==> src/rtl/alu_share_ctrl.sv <==
// alu_share_ctrl: round-robin arbiter and sequencer time-sharing one 64-bit ALU between two ports
module alu_share_ctrl #(
  parameter int SETTLE_CYCLES = 2
) (
  input  logic        clk,
  input  logic        rst_n,
  input  logic [1:0]  req_valid,
  output logic [1:0]  req_ready,
  input  logic [63:0] req_a0,
  input  logic [63:0] req_b0,
  input  logic [63:0] req_a1,
  input  logic [63:0] req_b1,
  input  logic [2:0]  req_cntrl0,
  input  logic [2:0]  req_cntrl1,
  output logic [1:0]  rsp_valid,
  input  logic [1:0]  rsp_ready,
  output logic [63:0] rsp_result,
  output logic [3:0]  rsp_flags,
  output logic [63:0] alu_a,
  output logic [63:0] alu_b,
  output logic [2:0]  alu_cntrl,
  input  logic [63:0] alu_result,
  input  logic        alu_negative,
  input  logic        alu_zero,
  input  logic        alu_overflow,
  input  logic        alu_carry_out,
  output logic        busy
);
  localparam logic [1:0] IDLE = 2'd0;
  localparam logic [1:0] EXEC = 2'd1;
  localparam logic [1:0] RESP = 2'd2;
  logic [1:0]  state_q, state_d;
  logic        ptr_q, ptr_d;
  logic        port_q, port_d;
  logic [3:0]  cnt_q, cnt_d;
  logic [63:0] alu_a_q, alu_a_d, alu_b_q, alu_b_d;
  logic [2:0]  alu_cntrl_q, alu_cntrl_d;
  logic [63:0] rsp_result_q, rsp_result_d;
  logic [3:0]  rsp_flags_q, rsp_flags_d;
  logic [1:0]  rsp_valid_q, rsp_valid_d;
  logic        win;
  // pick the winning port and offer ready only to it, only while idle
  always_comb begin
    win = (req_valid == 2'b11) ? ptr_q : req_valid[1];
    req_ready = (state_q == IDLE && |req_valid) ? (win ? 2'b10 : 2'b01) : 2'b00;
  end
  // sequence grant -> settle countdown -> response hold
  always_comb begin
    state_d = state_q;
    ptr_d = ptr_q;
    port_d = port_q;
    cnt_d = cnt_q;
    alu_a_d = alu_a_q;
    alu_b_d = alu_b_q;
    alu_cntrl_d = alu_cntrl_q;
    rsp_result_d = rsp_result_q;
    rsp_flags_d = rsp_flags_q;
    rsp_valid_d = rsp_valid_q;
    case (state_q)
      IDLE: if (|req_ready) begin
        alu_a_d = win ? req_a1 : req_a0;
        alu_b_d = win ? req_b1 : req_b0;
        alu_cntrl_d = win ? req_cntrl1 : req_cntrl0;
        port_d = win;
        ptr_d = (req_valid == 2'b11) ? ~ptr_q : ptr_q;
        cnt_d = 4'(SETTLE_CYCLES - 1);
        state_d = EXEC;
      end
      EXEC: if (cnt_q == 4'd0) begin
        rsp_result_d = alu_result;
        rsp_flags_d = {alu_negative, alu_zero, alu_overflow, alu_carry_out};
        rsp_valid_d = port_q ? 2'b10 : 2'b01;
        state_d = RESP;
      end else begin
        cnt_d = cnt_q - 4'd1;
      end
      RESP: if (rsp_ready[port_q]) begin
        rsp_valid_d = 2'b00;
        state_d = IDLE;
      end
      default: state_d = IDLE;
    endcase
  end
  // state registers; reset aborts any in-flight op
  always_ff @(posedge clk or negedge rst_n) begin
    if (!rst_n) begin
      state_q <= IDLE;
      ptr_q <= 1'b0;
      port_q <= 1'b0;
      cnt_q <= 4'd0;
      alu_a_q <= 64'd0;
      alu_b_q <= 64'd0;
      alu_cntrl_q <= 3'd0;
      rsp_result_q <= 64'd0;
      rsp_flags_q <= 4'd0;
      rsp_valid_q <= 2'b00;
    end else begin
      state_q <= state_d;
      ptr_q <= ptr_d;
      port_q <= port_d;
      cnt_q <= cnt_d;
      alu_a_q <= alu_a_d;
      alu_b_q <= alu_b_d;
      alu_cntrl_q <= alu_cntrl_d;
      rsp_result_q <= rsp_result_d;
      rsp_flags_q <= rsp_flags_d;
      rsp_valid_q <= rsp_valid_d;
    end
  end
  assign alu_a = alu_a_q;
  assign alu_b = alu_b_q;
  assign alu_cntrl = alu_cntrl_q;
  assign rsp_result = rsp_result_q;
  assign rsp_flags = rsp_flags_q;
  assign rsp_valid = rsp_valid_q;
  assign busy = state_q != IDLE;
endmodule

==> config.mk <==
export PLATFORM = ihp-sg13g2
export DESIGN_NAME = alu_share_ctrl
export DESIGN_NICKNAME = d
export VERILOG_FILES = /design/src/rtl/alu_share_ctrl.sv
export SDC_FILE = /design/constraint.sdc
export NUM_CORES = 1
export LEC_CHECK = 0
export ABC_AREA = 1
export BUFFER_PORTS_ARGS = -buffer_cell sg13g2_buf_4
export CORE_MARGIN = 17
export CORE_UTILIZATION = 25
export CTS_CLUSTER_SIZE = 5
export DETAILED_ROUTE_END_ITERATION = 10
export GPL_ROUTABILITY_DRIVEN = 0
export PLACE_DENSITY = 0.55
export SYNTH_ARGS = -nofsm -noshare
export SYNTH_HDL_FRONTEND = slang
export SYNTH_SLANG_ARGS = --single-unit
==> constraint.sdc <==
create_clock -name clk -period 1.2 [get_ports clk]
set_clock_uncertainty 0.15 [all_clocks]
set_input_delay 0.18 -clock clk [delete_from_list [all_inputs] [get_ports clk]]
set_output_delay 0.18 -clock clk [all_outputs]
set_load 0.05 [all_outputs]
==> ihp-sg13g2_excerpts/config.mk <==
# Some lines of ihp-sg13g2/config.mk
# A value set with ?= is a default, which the design's own settings replace.
export DONT_USE_CELLS += \
sg13g2_lgcp_1 \
sg13g2_sighold \
sg13g2_slgcp_1 \
sg13g2_dfrbp_2
export IO_PLACER_V ?= Metal2
export IO_PLACER_H ?= Metal3
export MIN_ROUTING_LAYER    ?= Metal2
export MAX_ROUTING_LAYER    ?= Metal5
==> ihp-sg13g2_excerpts/tech.lef <==
# Some lines of ihp-sg13g2/lef/sg13g2_tech.lef
LAYER Metal1
  TYPE ROUTING ;
  DIRECTION HORIZONTAL ;
  PITCH 0.42 ;
  WIDTH 0.16 ;
END Metal1
LAYER Metal2
  TYPE ROUTING ;
  DIRECTION VERTICAL ;
  PITCH 0.48 ;
  WIDTH 0.20 ;
END Metal2
LAYER Metal3
  TYPE ROUTING ;
  DIRECTION HORIZONTAL ;
  PITCH 0.42 ;
  WIDTH 0.20 ;
END Metal3
LAYER Metal4
  TYPE ROUTING ;
  DIRECTION VERTICAL ;
  PITCH 0.48 ;
  WIDTH 0.20 ;
END Metal4
LAYER Metal5
  TYPE ROUTING ;
  DIRECTION HORIZONTAL ;
  PITCH 0.42 ;
  WIDTH 0.20 ;
END Metal5
# Some lines of ihp-sg13g2/lef/sg13g2_stdcell.lef
SITE CoreSite
  CLASS CORE ;
  SIZE 0.48 BY 3.78 ;
END CoreSite
==> ihp-sg13g2_excerpts/setRC.tcl <==
# Some lines of ihp-sg13g2/setRC.tcl
# kohm/um and pF/um, for estimates until the routed wires are extracted.
set_layer_rc -layer Metal2 -resistance 2.53519E-03 -capacitance 1.69121E-04
set_layer_rc -layer Metal3 -resistance 1.54329E-03 -capacitance 1.82832E-04
set_layer_rc -layer Metal4 -resistance 6.31424E-04 -capacitance 1.66454E-04
set_layer_rc -layer Metal5 -resistance 6.84051E-04 -capacitance 8.57431E-05
set_wire_rc -signal -resistance 2.07259E-03 -capacitance 1.73072E-04
set_wire_rc -clock -resistance 2.48603E-03 -capacitance 1.44812E-04
==> ihp-sg13g2_excerpts/cells.lib <==
/* Parts of the Liberty data used for synthesis and timing (excerpt, values as in the source).
   Cells: for some kinds of gate, the type with the most instances after synthesis of the first run.
   It also covers part of the worst setup path after synthesis of the first run. Some of that path's
   arcs have their delay table, in full. Everything else is left out. */
/* ihp-sg13g2/lib/sg13g2_stdcell_typ_1p20V_25C.lib */
library (sg13g2_stdcell_typ_1p20V_25C) {
  delay_model : table_lookup;
  capacitive_load_unit (1,pf);
  leakage_power_unit : "1pW";
  time_unit : "1ns";
  voltage_unit : "1V";
  nom_temperature : 25;
  nom_voltage : 1.2;
  operating_conditions (sg13g2_stdcell_typ_1p20V_25C) {
    process : 1;
    temperature : 25;
    voltage : 1.2;
  }
  lu_table_template (TIMING_DELAY_7x7ds1) {
    variable_1 : input_net_transition;
    variable_2 : total_output_net_capacitance;
  }
  cell (sg13g2_buf_2) {
    area : 9.072;
    pin (X) {
      direction : "output";
      function : "A";
      max_capacitance : 0.6;
      timing () {
        related_pin : "A";
        timing_sense : positive_unate;
        timing_type : combinational;
        cell_rise (TIMING_DELAY_7x7ds1) {
          index_1 ("0.0186, 0.0966, 0.174, 0.3294, 0.6408, 1.263, 2.5074");
          index_2 ("0.001, 0.0468, 0.078, 0.1296, 0.216, 0.36, 0.6");
          values ( \
            "0.0560683, 0.126202, 0.169967, 0.241918, 0.362315, 0.562233, 0.895548", \
            "0.0935084, 0.164723, 0.20844, 0.280341, 0.400506, 0.601202, 0.934418", \
            "0.117733, 0.190429, 0.234213, 0.306203, 0.42641, 0.626761, 0.960431", \
            "0.152792, 0.229717, 0.272788, 0.344359, 0.46425, 0.664215, 0.997503", \
            "0.200937, 0.287749, 0.330368, 0.401223, 0.520785, 0.719891, 1.05289", \
            "0.26609, 0.368462, 0.411913, 0.48229, 0.601108, 0.800279, 1.13212", \
            "0.354724, 0.48041, 0.528316, 0.600564, 0.719995, 0.917843, 1.24889" \
          );
        }
      }
    }
    pin (A) {
      direction : "input";
      capacitance : 0.00261926;
      rise_capacitance : 0.002663;
      fall_capacitance : 0.00257552;
    }
  }
  cell (sg13g2_dfrbpq_1) {
    area : 48.9888;
    cell_leakage_power : 510.516;
    pin (Q) {
      direction : "output";
      function : "IQ";
      max_capacitance : 0.3;
      timing () {
        related_pin : "CLK";
        timing_sense : non_unate;
        timing_type : rising_edge;
        cell_fall (TIMING_DELAY_7x7ds1) {
          index_1 ("0.0186, 0.0966, 0.174, 0.3294, 0.6408, 1.263, 2.5074");
          index_2 ("0.001, 0.0234, 0.039, 0.0648, 0.108, 0.18, 0.3");
          values ( \
            "0.154285, 0.209118, 0.243731, 0.300859, 0.396453, 0.555453, 0.820278", \
            "0.191894, 0.246853, 0.281603, 0.338701, 0.434144, 0.593605, 0.857955", \
            "0.217177, 0.272107, 0.306819, 0.363899, 0.459339, 0.618299, 0.883161", \
            "0.253708, 0.308658, 0.343414, 0.400468, 0.495945, 0.654813, 0.919667", \
            "0.304544, 0.359502, 0.394272, 0.451322, 0.546755, 0.705678, 0.97054", \
            "0.373717, 0.428682, 0.463415, 0.520528, 0.615938, 0.774976, 1.03977", \
            "0.460282, 0.51517, 0.549932, 0.607023, 0.702482, 0.861511, 1.12629" \
          );
        }
      }
    }
    pin (CLK) {
      direction : "input";
      capacitance : 0.00276968;
      rise_capacitance : 0.00296935;
      fall_capacitance : 0.00253673;
    }
    pin (D) {
      direction : "input";
      capacitance : 0.00141962;
      rise_capacitance : 0.00140953;
      fall_capacitance : 0.00142972;
    }
    pin (RESET_B) {
      direction : "input";
      capacitance : 0.00508666;
      rise_capacitance : 0.00509659;
      fall_capacitance : 0.00507838;
    }
    ff (IQ,IQN) {
      clear : "RESET_B'";
      clocked_on : "CLK";
      next_state : "D";
    }
  }
  cell (sg13g2_inv_1) {
    area : 5.4432;
    cell_leakage_power : 63.0032;
    pin (Y) {
      direction : "output";
      function : "!(A)";
      max_capacitance : 0.3;
    }
    pin (A) {
      direction : "input";
      capacitance : 0.00286745;
      rise_capacitance : 0.0029192;
      fall_capacitance : 0.00281571;
    }
  }
  cell (sg13g2_nand2_1) {
    area : 7.2576;
    cell_leakage_power : 81.2456;
    pin (Y) {
      direction : "output";
      function : "!(A*B)";
      max_capacitance : 0.3;
    }
    pin (A) {
      direction : "input";
      capacitance : 0.00288593;
      rise_capacitance : 0.00292764;
      fall_capacitance : 0.00284422;
    }
    pin (B) {
      direction : "input";
      capacitance : 0.00297812;
      rise_capacitance : 0.00309603;
      fall_capacitance : 0.0028602;
    }
  }
  cell (sg13g2_nand3_1) {
    area : 9.072;
    pin (Y) {
      direction : "output";
      function : "!(A*B*C)";
      max_capacitance : 0.3;
      timing () {
        related_pin : "A";
        timing_sense : negative_unate;
        timing_type : combinational;
        cell_rise (TIMING_DELAY_7x7ds1) {
          index_1 ("0.0186, 0.0966, 0.174, 0.3294, 0.6408, 1.263, 2.5074");
          index_2 ("0.001, 0.0234, 0.039, 0.0648, 0.108, 0.18, 0.3");
          values ( \
            "0.0256186, 0.0893872, 0.132626, 0.204086, 0.323584, 0.523091, 0.854981", \
            "0.0492942, 0.132368, 0.176997, 0.248766, 0.368561, 0.568178, 0.900278", \
            "0.0610425, 0.166523, 0.216295, 0.290763, 0.410918, 0.610094, 0.942383", \
            "0.0764684, 0.219743, 0.282208, 0.3685, 0.496372, 0.6983, 1.03041", \
            "0.093772, 0.296743, 0.380926, 0.493789, 0.64748, 0.868578, 1.20932", \
            "0.109851, 0.394886, 0.516224, 0.669968, 0.874703, 1.14801, 1.53438", \
            "0.116703, 0.512206, 0.685813, 0.909425, 1.19502, 1.56868, 2.06045" \
          );
        }
      }
    }
    pin (A) {
      direction : "input";
      capacitance : 0.00287977;
      rise_capacitance : 0.00291574;
      fall_capacitance : 0.0028438;
    }
    pin (B) {
      direction : "input";
      capacitance : 0.00300949;
      rise_capacitance : 0.00311491;
      fall_capacitance : 0.00290407;
    }
    pin (C) {
      direction : "input";
      capacitance : 0.00297917;
      rise_capacitance : 0.00310025;
      fall_capacitance : 0.00285809;
    }
  }
  cell (sg13g2_o21ai_1) {
    area : 9.072;
    cell_leakage_power : 126.64;
    pin (Y) {
      direction : "output";
      function : "!((A1+A2)*B1)";
      max_capacitance : 0.3;
    }
    pin (A1) {
      direction : "input";
      capacitance : 0.00337155;
      rise_capacitance : 0.00346418;
      fall_capacitance : 0.00327892;
    }
    pin (A2) {
      direction : "input";
      capacitance : 0.0033406;
      rise_capacitance : 0.00352754;
      fall_capacitance : 0.00315366;
    }
    pin (B1) {
      direction : "input";
      capacitance : 0.00320963;
      rise_capacitance : 0.00329962;
      fall_capacitance : 0.00311964;
    }
  }
}
Cells and area after synthesis of the first run, for the excerpt's cell types
{"cell_type": "nand2_1", "count": 478, "total_area_um2": 3469.1}
{"cell_type": "dfrbpq_1", "count": 209, "total_area_um2": 10238.7}
{"cell_type": "nand3_1", "count": 137, "total_area_um2": 1242.9}
{"cell_type": "inv_1", "count": 78, "total_area_um2": 424.6}
{"cell_type": "o21ai_1", "count": 71, "total_area_um2": 644.1}
{"cell_type": "buf_2", "count": 27, "total_area_um2": 244.9}
{"cell_type": "other types (12)", "count": 53, "total_area_um2": 1019.7}
{"cell_type": "all cells", "count": 1053, "total_area_um2": 17284.0}

Cell delays on the worst setup path before layout of the first run
OpenSTA, ideal clock, no wires.
{"block": "synth_launch", "path_type": "flip-flop to flip-flop", "launch_clk_at_ns": 0.0000}
{"cell_type": "dfrbpq_1", "pins": "CLK->Q", "edges": "rise->fall", "in_slew_ns": 0.0000, "fanout": 4, "output_load_pF": 0.0146, "cell_delay_ns": 0.1787, "t_out_ns": 0.1787}
{"cell_type": "nor2_2", "pins": "A->Y", "edges": "fall->rise", "in_slew_ns": 0.0536, "fanout": 3, "output_load_pF": 0.0091, "cell_delay_ns": 0.0753, "t_out_ns": 0.2540}
{"cell_type": "inv_1", "pins": "A->Y", "edges": "rise->fall", "in_slew_ns": 0.0608, "fanout": 2, "output_load_pF": 0.0558, "cell_delay_ns": 0.1707, "t_out_ns": 0.4247}
{"cell_type": "nor2_2", "pins": "A->Y", "edges": "fall->rise", "in_slew_ns": 0.1752, "fanout": 1, "output_load_pF": 0.0039, "cell_delay_ns": 0.0857, "t_out_ns": 0.5104}
{"cell_type": "buf_4", "pins": "A->X", "edges": "rise->rise", "in_slew_ns": 0.0515, "fanout": 7, "output_load_pF": 0.0247, "cell_delay_ns": 0.1079, "t_out_ns": 0.6183}
{"cell_type": "buf_2", "pins": "A->X", "edges": "rise->rise", "in_slew_ns": 0.0428, "fanout": 10, "output_load_pF": 0.0761, "cell_delay_ns": 0.1792, "t_out_ns": 0.7976}
{"cell_type": "nand2_1", "pins": "A->Y", "edges": "rise->fall", "in_slew_ns": 0.1634, "fanout": 1, "output_load_pF": 0.0028, "cell_delay_ns": 0.0749, "t_out_ns": 0.8725}
{"cell_type": "nand3_1", "pins": "A->Y", "edges": "fall->rise", "in_slew_ns": 0.0545, "fanout": 1, "output_load_pF": 0.0014, "cell_delay_ns": 0.0379, "t_out_ns": 0.9103}
{"block": "synth_capture", "arrival_ns": 0.9103, "required_time_ns": 0.9302, "slack_ns": 0.0199}

==> metrics.md, run 1 <==
| Metric | Value |
|---|---|
| Rel. slew slack | roughly nine tenths |
| WL per Instance | 32.43 um |
| # diodes | 0 |
| Largest net degree at the start of global routing | 9 |
| CP Launch Type | register |
| CP cell instances | nor2_2, buf_1, o21ai_1, nor2_2, buf_1, buf_2, buf_8, buf_16, buf_8, buf_4, nand2_1, nand3_1 |
| Seq/Total Area, Yosys | 59.24% |
| Setup TNS | -16.02 ns |
| Root Buffer | buf_8 |
| DRT antenna net count | 0 |
| Final setup margin | -0.2041 ns |
| Cells after DPL | ~1,700 |
| Post-route insts no fill | 2,136 |
| Clock Sinks | between 200 and 250 |
| RSZ-0062 raised after global routing | true |
| Final HPWL DP | approximately 48 mm |
| Crit path time final | 1.404 ns |
| Min Hold Slack | between 0.08 and 0.09 ns |
| Drt pass-1 iters | 5 |
| R2R setup slack | -0.20 ns |
| HP Class | primary input to register |
| DP Worst Slack | -0.2582 ns |
| Top_reg_cell synth | dfrbpq_1 |
| Die span in y | 296.9 um |
| Crit Reg-Reg Startpoint | state_q[0]$_DFFE_PN0P_ |
| Overall routing resource usage | under 10% |
| Drc violations | 0 |
| Max incr delay on CP | about 0.18 ns |
| Worst path bufs/invs | 7 |
| Slowest CP cell | dfrbpq_2 |
| Final core utilization | 54.91% |
| CTS buffer count | 51 |
| Max-fanout violation count | 0 |
| Area occupied by multi-input gates | 0.006287 mm2 |
| Fin crit share | 117.0% |
| Layout area overhead | 117.6% |
| Antenna violations before repair | 1 |
| Starting Density | between 20% and 30% |
| First-pass GRT wire length | about 100 mm |
| Clk pin slew, worst setup/hold paths | roughly 0.020 ns |
| Max-Cap Viols | 0 |
| Num ports | 540 |
| Mapped Nets | between 1,000 and 1,500 |
| Post-Synthesis Cells | about 1,100 |
| Worst path depth | 12 |
| FF+latch count, synth | around 210 |
| CTS H-tree depth | 3 |
| Outcome | finished with violations |
| Die Area | between 0.08 and 0.09 mm2 |
| IO Port Bufs | between 500 and 600 |
| Metal3 wire length | 30.89 mm |
| Initial DRC Count | 580 |
| Area leader, netlist | dfrbpq_1 |
| Filler instances | approximately 3,400 |
| Final wirelength | between 60 and 70 mm |
| CP required | 1.24 ns |
| R2R Path End | alu_a[9]$_DFFE_PN0P_ |
| CTS tree | done |
| Setup violators final | 140 |
| Commonest non-fill, non-tap cell in the layout | buf_4 |
| Vias | ~11,000 |
| Worst Setup EP | alu_a[9]$_DFFE_PN0P_ |
| Max frequency | around 710 MHz |
| Worst-path fanout max | 8 |
| Warnings, synthesis | 1 |
| Crit path DAT | between 1 and 1.5 ns |
| Via/cell ratio | roughly 5.3 |
| Routed length on Metal4 | approximately 2.6 mm |
| Yosys top cell area share | a little under 60% |
| Syn avg cell area | ~16 um2 |
| Worst Setup End Kind | register |
| Tightest Pin Transition | 0.2562 ns |
| Endpoints failing hold | 0 |
| Vias in the first global route | around 12,000 |
| GR Overflow Total | 0 |
| Static leakage | 2.469 uW |
| Failing checks | negative setup slack |
| Most frequent cells in the layout | buf_4 (542), dlygate4sd3_1 (332), nand2_1 (273) |
| Setup CP Type | register to register |
| Final net count | between 2,000 and 2,500 |
| Die Span X | between 200 and 300 um |
| Later-pin clock latency in the skew report | 0.31 ns |
| CTS Buffer Depth | 3 |
| Reg2Reg Depth | 12 |
| VDD IR max | 0.04771 V |
| Power Density | between 1000 and 1500 mW/mm2 |
| Register area | between 0.01 and 0.015 mm2 |
| Wire length on Metal2 | 35.76 mm |
| Synth Cell Area | about 0.017 mm2 |
| Largest cells by area after synthesis | dfrbpq_1 (59%), nand2_1 (20%), nand3_1 (7.2%), buf_8 (4.0%), o21ai_1 (3.7%) |
| Max-slew violations | 0 |
| Distinct cells, synth | 18 |
| Critical Path Source | state_q[0]$_DFFE_PN0P_ |
| Well-Tap Cells | 0 |
| Layout cell share with drive strength beyond 1 | approximately 45% |
| Top cell family by delay on the critical path | buffers and inverters |
| # rows | 69 |
| Core ar. | 0.06848 mm2 |
## cells by family after synthesis
family | after synthesis | share of synthesized area [%]
xor+xnor | 2 | 0.1680
flops | 209 | 59.24
buf+inv | 140 | 8.692
compound gates | 75 | 3.958
simple gates | 627 | 27.94
## synthesized netlist by cell type (2+ instances only)
cell      instances
buf_8            29
buf_16            2
buf_2            27
nor2b_1           2
dfrbpq_1        209
inv_1            78
a21oi_1           3
nand3_1         137
nor2_1            2
buf_4             4
o21ai_1          71
nor2_2            6
nand2_1         478
## how the worst min path moves through the flow
stage	endpoint	cells past startpoint	slack (ns)	from
after floorplan	ptr_q$_DFFE_PN0P_	1	0.11	ptr_q$_DFFE_PN0P_
after global placement	rsp_result[4]$_DFFE_PN0P_	2	0.14	rsp_result[4]$_DFFE_PN0P_
after detailed placement	rsp_result[4]$_DFFE_PN0P_	2	0.14	rsp_result[4]$_DFFE_PN0P_
after CTS	state_q[1]$_DFFE_PN0P_	5	0.05	rsp_ready[0]
after global routing	state_q[1]$_DFFE_PN0P_	5	0.06	rsp_ready[0]
final	state_q[1]$_DFFE_PN0P_	5	0.08	rsp_ready[0]
## state kept, by name, indices dropped and copies added, names as in the netlist
| name | count |
|---|---|
| alu_a | 64 |
| cnt_q | 4 |
| port_q | 1 |
| state_q | 2 |
| alu_b | 64 |
| rsp_flags | 4 |
| alu_cntrl | 3 |
| rsp_result | 64 |
| ptr_q | 1 |
| rsp_valid | 2 |
## metrics by stage
stage / instance area (um2) / total power (uW)
3_3_place_gp: 26310 / 31890
3_5_place_dp: 26320 / 31970
5_1_grt: 37600 / 47240
4_1_cts: 35340 / 42940
6_report: 37600 / 45580
2_1_floorplan: 17280 / 24670
## worst min-delay path: stages
cell and delay, ns:
buf_4 0.06, nand2_1 0.05, nand2_1 0.06, nor2b_1 0.04
or2_1 0.11
## power breakdown
| part | internal, uW | switching [uW] |
|---|---|---|
| sequential | 14200 | 1410 |
| combinational | 9910 | 11100 |
| clock | 6310 | 2650 |
| total | 30400 | 15200 |
## metal layers
layer	global-route usage (%)	part of all wire, %
Metal2	23.10	52
Metal3	16.00	45
Metal4	0.6377	3.8
Metal5	0	0.0014
## layout make-up
type                       instances  area share [%]
inverter                          78           1.144
clock buffer                      57           6.355
sequential                       209           27.24
clock inverter                     1         0.01448
timing repair buffer            1087           48.53
multi-input combinational        704           16.72
## repair_timing
action	in CTS	in global routing
hold buffers	333	0
endpoints found under the setup margin	116	192
hold endpoints to repair	201	0
setup buffers	34	37
resized for setup	112	299
pin swaps	16	91
gates cloned	0	0
No activity file was read; power rests on OpenSTA's default activity.
==> run 2, diff against run 1 <==
Settings changed: MAX_ROUTING_LAYER from default to Metal4.
==> run 2 against run 1 <==
Net effect: the flow still finishes with violations (negative setup slack); wire length rose by 0.83%; cell area up 0.12%; combinational power about the same; final cell count fell by 0.14%; global-route usage up 3.7 points; first-iteration DRC count is 10% higher; clock power hardly changed; maximum frequency increased by 0.44%; register-to-register slack hardly changed; worst hold slack improved by 0.00098 ns; largest power group unchanged.
==> metrics.md, run 2 (synthesis results as in run 1) <==
| Metric | Value |
|---|---|
| Worst-path fanout max | 8 |
| Max frequency | just over 700 MHz |
| Crit path DAT | 1.44 ns |
| Layout area overhead | 117.8% |
| Power Density | ~1200 mW/mm2 |
| Via/cell ratio | 5.311 |
| Vias in the first global route | between 10,000 and 15,000 |
| DP Worst Slack | -0.2582 ns |
| Setup violators final | roughly 140 |
| IO Port Bufs | about 540 |
| Commonest non-fill, non-tap cell in the layout | buf_4 |
| Final net count | 2,464 |
| Final Cell Area | about 0.038 mm2 |
| Rel. slew slack | 89.39% |
| Tightest Pin Transition | roughly 0.27 ns |
| Well-Tap Cells | 0 |
| Setup CP Type | register to register |
| Endpoints failing hold | 0 |
| Vias | between 10,000 and 15,000 |
| Final wirelength | 69.84 mm |
| Max-fanout violation count | 0 |
| Static leakage | between 2 and 2.5 uW |
| Cells after DPL | 1,697 |
| Die Area | approximately 0.09 mm2 |
| Fin crit share | 116.5% |
| Initial DRC Count | 640 |
| RSZ-0062 raised after global routing | true |
| Core ar. | 0.06848 mm2 |
| CP Launch Type | register |
| CP required | 1.24 ns |
| VDD IR max | approximately 0.032 V |
| Failing checks | negative setup slack |
| DRT antenna net count | 0 |
| # rows | slightly below 70 |
| Clock Sinks | approximately 210 |
| Die Span X | approximately 300 um |
| Max-slew violations | 0 |
| # diodes | 0 |
| GR Overflow Total | 0 |
| Max-Cap Viols | 0 |
| First-pass GRT wire length | 98.05 mm |
| Final HPWL DP | 47.97 mm |
| Outcome | finished with violations |
| Die span in y | around 300 um |
| HP Class | primary input to register |
| Later-pin clock latency in the skew report | ~0.31 ns |
| Root Buffer | buf_8 |
| Clk pin slew, worst setup/hold paths | about 0.020 ns |
| Post-route insts no fill | 2,133 |
| CTS Buffer Depth | 3 |
| Drt pass-1 iters | 4 |
| Placed Area | 0.02632 mm2 |
| Num ports | 540 |
| Final setup margin | -0.1979 ns |
| CTS H-tree depth | 3 |
| Largest net degree at the start of global routing | 9 |
| Most frequent cells in the layout | buf_4 (542), dlygate4sd3_1 (332), nand2_1 (269) |
| Worst Setup End Kind | register |
| Crit path time final | roughly 1.4 ns |
| Antenna violations before repair | 1 |
| Total power | ~46,000 uW |
| Drc violations | 0 |
| Overall routing resource usage | a little over an eighth |
| Layout cell share with drive strength beyond 1 | between 40% and 50% |
| CTS buffer count | slightly above 50 |
| CTS tree | done |
| WL per Instance | ~33 um |
| Starting Density | around 25% |
## run 2: power by group
part | switching, uW | total, uW | internal [uW]
registers | 1420 | 15600 | 14200
clock network | 2640 | 8960 | 6310
logic | 11200 | 21100 | 9960
## run 2: final cells by class
type	count	area [um2]
sequential	209	10240
clock buffer	57	2390
multi-input combinational	704	6301
inverter	78	430.0
fill	3368	30830
timing repair buffer	1084	18280
clock inverter	1	5.443
## run 2: what timing repair did
item / 4_1_cts / 5_1_grt
pin swaps: 16 / 91
gates cloned: 0 / 0
setup buffers: 34 / 35
hold buffers: 333 / 0
setup endpoints to repair: 116 / 192
resized for setup: 112 / 306
hold endpoints to repair: 201 / 0
## run 2: worst paths after layout
kind                                       startpoint                          to  slack (ns)  cells after the start
min in group asynchronous                       rst_n       alu_b[24]$_DFFE_PN0P_        0.39                      3
max                            state_q[0]$_DFFE_PN0P_        alu_a[9]$_DFFE_PN0P_       -0.20                     12
min reg2reg                rsp_result[12]$_DFFE_PN0P_  rsp_result[12]$_DFFE_PN0P_        0.15                      2
min                                      rsp_ready[0]      state_q[1]$_DFFE_PN0P_        0.08                      5
max reg2reg                    state_q[0]$_DFFE_PN0P_        alu_a[9]$_DFFE_PN0P_       -0.20                     12
max in group asynchronous                       rst_n       alu_b[52]$_DFFE_PN0P_        0.14                      5
## run 2: stage by stage
| step | hold WS, ns | TNS, ns | util, % |
|---|---|---|---|
| 2_1_floorplan | 0.1101 | 0 | - |
| 3_3_place_gp | 0.1392 | -5.517 | 38.41 |
| 3_5_place_dp | 0.1408 | -6.935 | 38.43 |
| 4_1_cts | 0.04606 | -17.92 | 51.60 |
| 5_1_grt | 0.06002 | -29.06 | 54.97 |
| 6_report | 0.08139 | -16.17 | 54.97 |
## run 2: critical path: stages (launching register included)
cell	delay, ns
dfrbpq_2	0.18
nor2_2	0.09
buf_1	0.09
o21ai_1	0.07
nor2_2	0.09
buf_1	0.08
buf_2	0.08
buf_8	0.08
buf_16	0.08
buf_8	0.08
buf_4	0.09
nand2_1	0.07
nand3_1	0.05
## run 2: routing by layer
layer   routed length (um)  vias to the layer above  track usage (%)  share of wire, %
Metal1                   -                     5649                -                 -
Metal2               36220                     5385            23.13                52
Metal3               30970                      294            15.96                44
Metal4                2651                        0           0.6715               3.8
Metal5                   0                        -                -                 0
==> run 3, diff against run 2 <==
Clock period 1.2 ns to 1.3 ns, I/O delays scaled along.
==> run 3 against run 2 <==
Net effect: the flow still finishes with violations (negative setup slack); final cell count is essentially flat; wire length fell by 2.8%; worst hold slack lost 0.020 ns; via count decreased by 0.16%; critical path depth unchanged; maximum frequency grew 1.3%; die area is the same; critical endpoint is now alu_a[16]$_DFFE_PN0P_; largest cell class unchanged; largest power group unchanged.
==> metrics.md, run 3 (synthesis results as in run 1) <==
| Metric | Value |
|---|---|
| Outcome | finished with violations |
| Failing checks | negative setup slack |
| Tightest Pin Transition | 0.2605 ns |
| Setup violators final | 27 |
| Final core utilization | a little over half |
| Final net count | approximately 2,500 |
| Sequential power share | 35.2% |
| Clock Sinks | roughly 210 |
| CTS tree | done |
| Starting Density | between 20% and 30% |
| Vias | roughly 11,000 |
| Drt pass-1 iters | 4 |
| Max-fanout violation count | 0 |
| Sw frac | 33.30% |
| Clock network power share | between 20% and 30% |
| Die span in y | a little under 300 um |
| Worst-path fanout max | 8 |
| Antenna violations before repair | 1 |
| Drc violations | 0 |
| Routed length on Metal4 | about 2.6 mm |
| Largest net degree at the start of global routing | 9 |
| Commonest non-fill, non-tap cell in the layout | buf_4 |
| Layout cell share with drive strength beyond 1 | ~40% |
| Hold Startpoint | rsp_ready[0] |
| RSZ-0062 raised after global routing | true |
| Clk pin slew, worst setup/hold paths | about 0.020 ns |
| Fin crit share | 106.2% |
| Via/cell ratio | 5.297 |
| Min Hold Slack | approximately 0.06 ns |
| Worst Setup End Kind | register |
| Setup CP Type | register to register |
| Static leakage | approximately 2.5 uW |
| CTS buffer count | ~50 |
| Max frequency | roughly 720 MHz |
| CTS H-tree depth | 3 |
| Critical Path Source | state_q[0]$_DFFE_PN0P_ |
| DRT antenna net count | 0 |
| CP required | 1.35 ns |
| Num ports | 540 |
| Metal3 wire length | ~30 mm |
| # rows | 69 |
| Rel. slew slack | roughly nine tenths |
| Power Density | 1121 mW/mm2 |
| CP Launch Type | register |
| Core ar. | between 0.06 and 0.07 mm2 |
| Wire length on Metal2 | between 30 and 40 mm |
| Root Buffer | buf_8 |
| CTS Buffer Depth | 3 |
| Layout area overhead | 110.2% |
| WL per Instance | ~32 um |
| Most frequent cells in the layout | buf_4 (547), nand2_1 (382), dlygate4sd3_1 (332) |
| DP Worst Slack | -0.4348 ns |
| HP Class | primary input to register |
| Well-Tap Cells | 0 |
| Max-Cap Viols | 0 |
| Max-slew violations | 0 |
| First-pass GRT wire length | 96.86 mm |
| Crit path time final | roughly 1.4 ns |
| Final wirelength | 67.89 mm |
| Comb power frac | ~45% |
| IO Port Bufs | roughly 540 |
| Later-pin clock latency in the skew report | about 0.33 ns |
| Switching power total | approximately 14,000 uW |
| P_int | 27,160 uW |
| Vias in the first global route | 12,125 |
| Initial DRC Count | 547 |
| Die Span X | a little under 300 um |
| Endpoints failing hold | 0 |
| Die Area | slightly below 0.09 mm2 |
| Crit Reg-Reg Startpoint | state_q[0]$_DFFE_PN0P_ |
| Setup TNS | -0.7232 ns |
| Crit path DAT | roughly 1.4 ns |
| Total power | 40,720 uW |
| GR Overflow Total | 0 |
| Final HPWL DP | 48.04 mm |
| VDD IR max | 0.01949 V |
| Overall routing resource usage | 13.43% |
| Final setup margin | -0.08049 ns |
==> run 3: cell types whose count changed in the layout (fill, tap and decap cells not counted), moves of 2 or more <==
cell	before	now
inv_1	78	76
buf_16	116	87
buf_2	37	43
buf_4	542	547
nand2_1	269	382
buf_1	55	67
inv_2	0	3
nand2_2	209	96
buf_8	58	66
==> run 3: routing by layer <==
layer	up-vias	share of wire [%]	track usage, %
Metal2	5369	52	23.54
Metal1	5654	-	-
Metal4	0	3.9	0.7343
Metal3	287	44	15.47
Metal5	-	0	-
==> run 3: cell type report <==
| cell class | instances | area (um2) |
|---|---|---|
| Fill cell | 3530 | 32160 |
| Antenna cell | 1 | 5.443 |
| Clock buffer | 57 | 2390 |
| Timing Repair Buffer | 1085 | 17350 |
| Inverter | 78 | 430.0 |
| Sequential cell | 209 | 10240 |
| Clock inverter | 1 | 5.443 |
| Multi-Input combinational cell | 704 | 5897 |
==> run 3: power groups by stage <==
stage | clock network (uW) | logic (uW) | registers (uW)
final | 8250 | 18100 | 14300
after detailed placement | 0 | 15100 | 14300
after global placement | 0 | 15100 | 14200
after global routing | 8620 | 19100 | 14600
after CTS | 8320 | 16600 | 14300
after floorplan | 0 | 3960 | 18800
==> run 3: worst paths after layout <==
| check | cells past startpoint | slack [ns] | to |
|---|---|---|---|
| setup / recovery | 12 | -0.08 | alu_a[16]$_DFFE_PN0P_ |
| hold / removal | 5 | 0.06 | state_q[1]$_DFFE_PN0P_ |
| setup reg to reg | 12 | -0.08 | alu_a[16]$_DFFE_PN0P_ |
| hold reg to reg | 2 | 0.14 | rsp_result[58]$_DFFE_PN0P_ |
| max in group asynchronous | 4 | 0.45 | alu_a[43]$_DFFE_PN0P_ |
| min in group asynchronous | 2 | 0.07 | rsp_result[34]$_DFFE_PN0P_ |
==> run 3: critical path, stage by stage (launching register included) <==
cell,delay [ns]
dfrbpq_2,0.18
nor2_2,0.09
o21ai_1,0.09
nor2_2,0.09
buf_8,0.10
buf_8,0.07
buf_8,0.06
buf_16,0.08
buf_16,0.09
buf_1,0.10
buf_8,0.08
nand2_2,0.03
nand3_1,0.03
==> run 3: per-stage QoR <==
stage	cells	area, um2
after floorplan	1053	17280
after global placement	1702	26250
after detailed placement	1705	26270
after CTS	2119	34830
after global routing	2134	36320
final	2135	36320
==> run 3: repair_timing <==
action                                  CTS  global route
pin swaps                                19            80
hold endpoints to repair                200             0
hold buffers                            332             0
gates resized for setup                  72           191
endpoints found under the setup margin  102           192
setup buffers                            25            26
